**src/rtl/seven_seg_pkg.sv**
```systemverilog
// Shared constants for the seven-segment decoder: segment bit positions,
// the active-high hex glyph table and the polarity helper.
package seven_seg_pkg;

  localparam int unsigned SEG_W = 7;

  localparam int unsigned SEG_A = 6;
  localparam int unsigned SEG_B = 5;
  localparam int unsigned SEG_C = 4;
  localparam int unsigned SEG_D = 3;
  localparam int unsigned SEG_E = 2;
  localparam int unsigned SEG_F = 1;
  localparam int unsigned SEG_G = 0;

  localparam logic [SEG_W-1:0] SEG_OFF = 7'b0000000;
  localparam logic [SEG_W-1:0] SEG_ALL = 7'b1111111;

  // Active-high glyphs, abcdefg order, indexed by nibble value.
  localparam logic [SEG_W-1:0] SEG_PATTERNS [16] = '{
    7'b1111110, 7'b0110000, 7'b1101101, 7'b1111001,
    7'b0110011, 7'b1011011, 7'b1011111, 7'b1110000,
    7'b1111111, 7'b1111011, 7'b1110111, 7'b0011111,
    7'b1001110, 7'b0111101, 7'b1001111, 7'b1000111
  };

  function automatic logic [SEG_W-1:0] seg_apply_polarity(
    input logic [SEG_W-1:0] pattern,
    input logic             active_low
  );
    logic [SEG_W-1:0] mask;
    if (active_low) begin
      mask = SEG_ALL;
    end else begin
      mask = SEG_OFF;
    end
    return pattern ^ mask;
  endfunction

endpackage

```
**src/rtl/seven_segment_decoder_hex_to_seg.sv**
```systemverilog
// Combinational nibble-to-glyph lookup; output is always the active-high pattern.
module hex_to_seg
  import seven_seg_pkg::*;
(
  input  logic [3:0]       nibble_i,
  output logic [SEG_W-1:0] seg_o
);

  // Full 16-entry decode; default only exists for structural completeness.
  always_comb begin
    seg_o = SEG_OFF;
    case (nibble_i)
      4'd0:    seg_o = SEG_PATTERNS[0];
      4'd1:    seg_o = SEG_PATTERNS[1];
      4'd2:    seg_o = SEG_PATTERNS[2];
      4'd3:    seg_o = SEG_PATTERNS[3];
      4'd4:    seg_o = SEG_PATTERNS[4];
      4'd5:    seg_o = SEG_PATTERNS[5];
      4'd6:    seg_o = SEG_PATTERNS[6];
      4'd7:    seg_o = SEG_PATTERNS[7];
      4'd8:    seg_o = SEG_PATTERNS[8];
      4'd9:    seg_o = SEG_PATTERNS[9];
      4'd10:   seg_o = SEG_PATTERNS[10];
      4'd11:   seg_o = SEG_PATTERNS[11];
      4'd12:   seg_o = SEG_PATTERNS[12];
      4'd13:   seg_o = SEG_PATTERNS[13];
      4'd14:   seg_o = SEG_PATTERNS[14];
      4'd15:   seg_o = SEG_PATTERNS[15];
      default: seg_o = SEG_OFF;
    endcase
  end

endmodule

```
**src/rtl/seven_segment_decoder.sv**
```systemverilog
// Registered hex digit to seven-segment driver with blanking and
// selectable common-cathode / common-anode output polarity.
module seven_segment_decoder
  import seven_seg_pkg::*;
#(
  parameter bit ACTIVE_LOW = 1'b0
) (
  input  logic             clk,
  input  logic             rst,
  input  logic [3:0]       seg_in,
  input  logic             blank,
  output logic [SEG_W-1:0] seg_out
);

  logic [SEG_W-1:0] glyph_s;
  logic [SEG_W-1:0] seg_d;
  logic [SEG_W-1:0] seg_q;

  hex_to_seg u_hex_to_seg (
    .nibble_i (seg_in),
    .seg_o    (glyph_s)
  );

  // Blank first, then invert, so "off" is unlit for either display type.
  always_comb begin
    seg_d = seg_apply_polarity(SEG_OFF, ACTIVE_LOW);
    if (blank) begin
      seg_d = seg_apply_polarity(SEG_OFF, ACTIVE_LOW);
    end else begin
      seg_d = seg_apply_polarity(glyph_s, ACTIVE_LOW);
    end
  end

  // Output register; reset outranks blank and data.
  always_ff @(posedge clk) begin
    if (rst) begin
      seg_q <= seg_apply_polarity(SEG_OFF, ACTIVE_LOW);
    end else begin
      seg_q <= seg_d;
    end
  end

  assign seg_out = seg_q;

endmodule

```
**config.mk**
```make
export PLATFORM = asap7
export DESIGN_NAME = seven_segment_decoder
export DESIGN_NICKNAME = d
export VERILOG_FILES = /design/src/rtl/seven_seg_pkg.sv /design/src/rtl/seven_segment_decoder_hex_to_seg.sv /design/src/rtl/seven_segment_decoder.sv
export SDC_FILE = /design/constraint.sdc
export NUM_CORES = 1
export LEC_CHECK = 0
export BUFFER_PORTS_ARGS = -buffer_cell BUFx4_ASAP7_75t_R
export CAP_MARGIN = 20
export CORE_AREA = 2 2 6.1 6.3
export CORNER = TC
export DETAILED_ROUTE_END_ITERATION = 10
export DIE_AREA = 0 0 8.1 8.3
export PLACE_DENSITY = 0.68
export SETUP_SLACK_MARGIN = 15.0
export SYNTH_ARGS = -nofsm -noshare
export SYNTH_HDL_FRONTEND = slang
export SYNTH_SLANG_ARGS = --single-unit
```
**constraint.sdc**
```tcl
# times in ps, capacitances in fF
create_clock -name clk -period 170 [get_ports clk]
set_input_delay 34 -clock clk [delete_from_list [all_inputs] [get_ports clk]]
set_output_delay 34 -clock clk [all_outputs]
set_load 5 [all_outputs]
```
==> impl_metrics.ini, run 1 <==
[die]
num_io_pins = 14
coreArea_um2 = 16.18
fp.dieH_um = 8.300
die_area_um2 = 67.23
dieWidth_um = 8.100
start_util = 0.3730
rows = 15

[detailed_routing]
wl_per_cell_um = 0.9901
wl_m2_um = 38
drtIter0Drc = 16
avgViaCountPerCell = 4.564
drc_errors = 0
wl_m3_um = 43
wl_m4_um = 13
drt_wl_total_um = 100
detail_route.first_pass.iterations = 2
dr_total_vias = 461
antenna_left = 0

[logic_synthesis]
ys_top_cells_by_area = DFFHQNx1 34%, OA211x2 12%, OA21x2 10%
synth_nets = 58
yosysTopAreaCell = DFFHQNx1
synthArstFlopShare = 0
synth.avg_cell_area_um2 = 0.1184
synth_ff_type = DFFHQNx1
yosys.cell_types.count = 21
yosysMostFrequentCell = INVx1
synth_area_um2 = 6.036
netlist.area_leader.share = 0.3382
synth_warnings = 1
syn_inst = 51
synth-seq-cells = 7
synth_common_cells = 9 x INVx1, 7 x DFFHQNx1, 6 x OA211x2, 6 x OA21x2, 4 x OR3x1
synth_seq_area_share = 0.3382

[global_routing]
grt_max_degree = 11
globalRouteTotalUtil = 0.02036
grt_pass1_wl_um = 172
grt_pass1_vias = 454
grt_overflow = 0

[flow_run]
drv_cap = 0

[setup_path]
crit_fanout = 1
path_cells = INVx1 -> BUFx6f
cp_slowest_cell = DFFHQNx1
path_class = reg -> out
critPathLaunch = seg_out[0]
slowest_delay_ps = 48
arrival_ps = 118
cp-end-kind = output port
worst_setup_path_start_kind = flip-flop
required_ps = 136

[timing]
fin_setup_tns_ps = 0
maxSlewViolCount = 0
tightest_slew_ps = 39.05
fin_crit_ps = 152.1
setup_viol_count_final = 0
report.final.hold_viol_count = 0
fmax_mhz = 6576
fin_crit_sh = 0.8945
max_slew_margin = 0.8780
rsz0062_at_grt = true

[finish]
largest_reg_flops = 7
fin_cells = 101
antennaDiodeCount = 0
fillers = 92
fin_nets = 79
drive_gt1_frac = 0.5915
area_growth_syn_to_layout_pct = 50.24

[clock_tree]
clk_pin_slew_ps = 13
cts_tree = built
cts_buffers = 3
holdBufCountCts = 0
cts_max_level = 1
cts_buffer_depth = 2
cts_root_buf = BUFx2
clock-sinks = 7

[power]
power_density_mw_per_mm2 = 14630
peakVddDrop_mv = 3.302
p_leak_nw = 8.635

[placement]
place_inst = 97
numPortBuffers = 13
place_hpwl_um = 92.60
place_congestion = 0.4891

[status]
status = finished, final reports clean

[min_path]
whs_path_depth = 2
hp-start = seg_in[0]
hp-class = in -> reg
## kinds of logic after synthesis
kind of cell / Yosys count / synth area share
AO/OA/AOI/OAI: 15 / 0.2657
buffers and inverters: 15 / 0.1691
AND/OR/NAND/NOR: 13 / 0.2029
flip-flops: 7 / 0.3382
adder cells (fa/ha/maj): 1 / 0.02415
## critical path: cells and delay by family (launching register included)
kind | cells | cell delay, ps
buf+inv | 2 | 34
flops | 1 | 48
## routing by layer
metal,track usage,share of wire,vias up
M7,0,0,-
M6,0,0,0
M5,0.01120,0.050,0
M4,0.01680,0.13,5
M3,0.03575,0.43,23
M2,0.03729,0.38,223
M1,-,-,210
## cell usage in the layout, fill, tap and decap left out, types with 4 or more instances in the layout
cell and n:
OR3x1 4, OA211x2 6, OA21x2 6, BUFx3 5
BUFx4 6, BUFx2 4, DFFHQNx1 7, BUFx6f 8
INVx1 9
## layout make-up
cell class	instances	area [um2]	share of cell area
multi-input cells	29	2.974	0.3280
repair buffers	19	2.216	0.2444
flip-flops and latches	7	2.041	0.2251
well taps	30	0.8748	0.09646
inverters	12	0.6707	0.07395
clock buffers	4	0.2916	0.03215
## path summary, 6_finish.rpt
kind / slack, ps / end
setup / recovery: 18 / seg_out[0]
hold / removal: 36 / seg_out[4]
## metrics by stage
stage                power (W)  utilization  area [um2]  setup WS, ps  hold slack [ps]
floorplan           0.00008110            -       6.211         16.77            44.84
global placement    0.00009223       0.5234       8.471         1.997            75.52
detailed placement  0.00009230       0.5234       8.471         1.708            75.44
CTS                  0.0001316       0.5477       8.865         15.50            35.38
global route         0.0001371       0.5604       9.069         13.29            34.46
finish               0.0001327       0.5604       9.069         17.94            35.99
## power by group
group          internal [W]  total [W]  leakage, nW  switching [W]
clock             0.0000236  0.0000393        0.273      0.0000157
combinational     0.0000221  0.0000407         6.78      0.0000186
sequential        0.0000520  0.0000527         1.58    0.000000720
total             0.0000977   0.000133         8.64      0.0000350
## repair_timing
item	4_1_cts	5_1_grt
pin swaps	0	0
setup buffers	0	0
setup endpoints to repair	7	7
gates resized for setup	7	7
No activity file was read; power rests on OpenSTA's default activity.
==> run 2, diff against run 1 <==
clock period = 160 ps   (was 170 ps; I/O delays follow)
==> run 2 against run 1 <==
Power grew 8.6%. Critical path depth unchanged. Sequential power grew 6.3%. First-iteration DRC count up 19%. Wire length rose by 14%. Largest cell class unchanged.
==> impl_metrics.ini, run 2 (synthesis results as in run 1) <==
[status]
status = finished, final reports clean

[clock_tree]
cts_root_buf = BUFx2
cts_max_level = 1
clk_pin_slew_ps = 14
cts_tree = built
cts_resized = 14
clock-sinks = 7
post-cts-setup-buffer-count = 0
cts_buffers = 3
cts_buffer_depth = 2
holdBufCountCts = 0

[finish]
fin_nets = 82
utilization = 0.5793
area_growth_syn_to_layout_pct = 55.32
drive_gt1_frac = 0.6081
antennaDiodeCount = 0
mostFrequentLayoutCell = INVx1
stdcell_area_um2 = 9.375
final_cell_mix = 9 x INVx1, 8 x BUFx6f, 8 x BUFx3
largest_reg_flops = 7
fillers = 96
fin_cells = 104

[global_routing]
grtUsagem3 = 0.04410
grtUsagem2 = 0.04037
grt.busiest_layer = M3
grt_max_degree = 9
grt_overflow = 0
use_m4 = 0.01740
globalRouteTotalUtil = 0.02349
grt_pass1_vias = 477
grt_pass1_wl_um = 198

[placement]
place_inst = 100
place_hpwl_um = 102.9
placed_area_um2 = 8.777
numPortBuffers = 13
place_congestion = 0.4835

[timing]
max_slew_margin = 0.8714
fin_crit_ps = 150.8
tightest_slew_ps = 41.16
rsz0062_at_grt = true
report.final.hold_viol_count = 0
fin_crit_sh = 0.9425
fmax_mhz = 6631
fin_hold_ws_ps = 40.34
maxSlewViolCount = 0
setup_viol_count_final = 0

[setup_path]
crit_fanout = 1
cp-end-kind = output port
path_class = reg -> out
required_ps = 128
arrival_ps = 119
worst_setup_path_start_kind = flip-flop

[die]
num_io_pins = 14
rows = 15
die_area_um2 = 67.23
start_util = 0.3730
dieWidth_um = 8.100
coreArea_um2 = 16.18
fp.dieH_um = 8.300

[min_path]
hp-class = in -> reg

[power]
peakVddDrop_mv = 3.529
p_leak_nw = 9.019
power_density_mw_per_mm2 = 15370
p_total_w = 0.0001441

[detailed_routing]
dr_total_vias = 479
avgViaCountPerCell = 4.606
antenna_left = 0
detail_route.first_pass.iterations = 2
drc_errors = 0
wl_per_cell_um = 1.096
drt_wl_total_um = 114
drtIter0Drc = 19

[flow_run]
drv_cap = 0
==> run 2: final timing paths <==
check / start / to / slack (ps) / cells past startpoint
setup / recovery: seg_out[0] / seg_out[0] / 9 / 2
hold / removal: blank / seg_out[6] / 40 / 3
==> run 2: metrics by stage <==
| stage | setup WS (ps) | TNS, ps |
|---|---|---|
| 6_report | 9.199 | 0 |
| 5_1_grt | 3.514 | 0 |
| 4_1_cts | 7.645 | 0 |
| 3_5_place_dp | -5.499 | -9.559 |
| 3_3_place_gp | -4.779 | -8.651 |
| 2_1_floorplan | 12.39 | 0 |
==> run 2: final cells by class <==
| cell class | instances | area [um2] | area share |
|---|---|---|---|
| Tap cell | 30 | 0.8748 | 0.09331 |
| Sequential cell | 7 | 2.041 | 0.2177 |
| Multi-Input combinational cell | 29 | 2.974 | 0.3173 |
| Clock buffer | 4 | 0.2916 | 0.03110 |
| Inverter | 12 | 0.7144 | 0.07621 |
| Timing Repair Buffer | 22 | 2.479 | 0.2644 |
==> run 2: power breakdown <==
group	total [W]	internal [W]	leakage (nW)	switching, W
combinational	0.0000455	0.0000249	7.17	0.0000206
clock	0.0000426	0.0000251	0.273	0.0000175
sequential	0.0000560	0.0000552	1.58	0.000000758
==> run 2: metal layers <==
metal	wire, um	part of all wire
M2	44	0.39
M3	50	0.44
M4	14	0.12
M5	5	0.044
M6	0	0
M7	0	0
==> run 2: critical path: stages, from the launching register on <==
cell	delay, ps
DFFHQNx1	48
INVx1	14
BUFx6f	20
==> run 3, diff against run 2 <==
CORE_AREA = 1 1 5.1 5.3   (was 2 2 6.1 6.3)
CTS_BUF_LIST = BUFx8_ASAP7_75t_R   (was unset)
DIE_AREA = 0 0 6.1 6.3   (was 0 0 8.1 8.3)
==> run 3 against run 2 <==
First-iteration DRC count down 84%. Sequential power about the same. Global-route usage up 1.6 points. Final area up 3.0%. Maximum frequency down 2.5%. Largest cell class unchanged. Highest routed layer unchanged.
==> impl_metrics.ini, run 3 (synthesis results as in run 1) <==
[setup_path]
arrival_ps = 123
worst_setup_path_start_kind = flip-flop
path_class = reg -> out
required_ps = 128
crit_fanout = 1
cp-end-kind = output port

[die]
dieWidth_um = 6.100
die_area_um2 = 38.43
num_io_pins = 14
fp.dieH_um = 6.300
rows = 15
coreArea_um2 = 16.40
start_util = 0.3680

[timing]
rsz0062_at_grt = true
maxSlewViolCount = 0
setup_viol_count_final = 0
fin_setup_tns_ps = 0
fmax_mhz = 6467
fin_crit_sh = 0.9664
tightest_slew_ps = 38.95
report.final.hold_viol_count = 0
fin_crit_ps = 154.6
max_slew_margin = 0.8783
setup_ws_ps = 5.373

[clock_tree]
cts_buffer_depth = 2
clk_pin_slew_ps = 10
cts_tree = built
cts_max_level = 1
cts_buffers = 3
cts_root_buf = BUFx8
clock-sinks = 7

[detailed_routing]
top_layer = M5
dr_total_vias = 457
wl_per_cell_um = 0.9808
antenna_left = 0
detail_route.first_pass.iterations = 2
drt_wl_total_um = 102
drtIter0Drc = 3
wl_m4_um = 12
drc_errors = 0
wl_m3_um = 48
avgViaCountPerCell = 4.394
wl_m2_um = 34

[global_routing]
grt_pass1_wl_um = 192
grt_max_degree = 10
globalRouteTotalUtil = 0.03945
grt_pass1_vias = 534
grt_overflow = 0

[finish]
final_cell_mix = 10 x INVx1, 8 x BUFx6f, 8 x BUFx3
largest_reg_flops = 7
mostFrequentLayoutCell = INVx1
drive_gt1_frac = 0.5946
area_growth_syn_to_layout_pct = 59.91
fin_nets = 82
antennaDiodeCount = 0
stdcell_area_um2 = 9.652

[power]
peakVddDrop_mv = 6.128
p_leak_nw = 9.488
power_density_mw_per_mm2 = 19300

[placement]
pre_cts_slack_ps = -4.746
placed_area_um2 = 8.777
place_congestion = 0.4639
numPortBuffers = 13
place_hpwl_um = 88.50

[min_path]
hp-class = in -> reg

[flow_run]
drv_cap = 0

[status]
status = finished, final reports clean
## run 3: cell types whose count changed in the layout (fill, tap and decap cells not counted)
cell	before	now
INVx1	9	10
BUFx2	4	0
BUFx8	0	3
## run 3: final timing paths
kind	start	slack [ps]	to	cells after the start
setup / recovery	seg_out[2]	5	seg_out[2]	2
hold / removal	blank	35	seg_out[6]	3
## run 3: per-layer routing
metal	global-route usage	up-vias
M7	0	-
M6	0	0
M5	0.03047	0
M4	0.02523	9
M3	0.07323	19
M2	0.06667	213
M1	-	216
## run 3: final cells by class
class / instances / area, um2
fillers: 98 / 6.751
multi-input cells: 29 / 2.974
repair buffers: 22 / 2.479
flip-flops and latches: 7 / 2.041
well taps: 30 / 0.8748
inverters: 12 / 0.7144
clock buffers: 3 / 0.5249
clock inverters: 1 / 0.04374
## run 3: critical path: stages, from the launching register on
cell	delay, ps
DFFHQNx1	47
INVx1	14
BUFx6f	20
## run 3: what timing repair did
item                                    in CTS  in global routing
endpoints found under the setup margin       7                  7
hold buffers                                 0                  0
setup buffers                                0                  0
resized for setup                           14                  0
## run 3: report_power, final
part,switching (W),internal (W),leakage [nW],total [W]
Clock,0.0000204,0.0000642,0.742,0.0000846
Sequential,0.000000780,0.0000555,1.58,0.0000563
Combinational,0.0000205,0.0000249,7.17,0.0000454
Total,0.0000416,0.000145,9.49,0.000186
## run 3: stage by stage
step	cells	util	hold WS (ps)	total power, W
after global placement	100	0.5351	79.78	0.00009998
after CTS	104	0.5884	35.17	0.0001874
after floorplan	51	-	42.84	0.00008763
after global routing	104	0.5884	35.89	0.0001922
after detailed placement	100	0.5351	79.20	0.0001001
final	104	0.5884	34.79	0.0001863
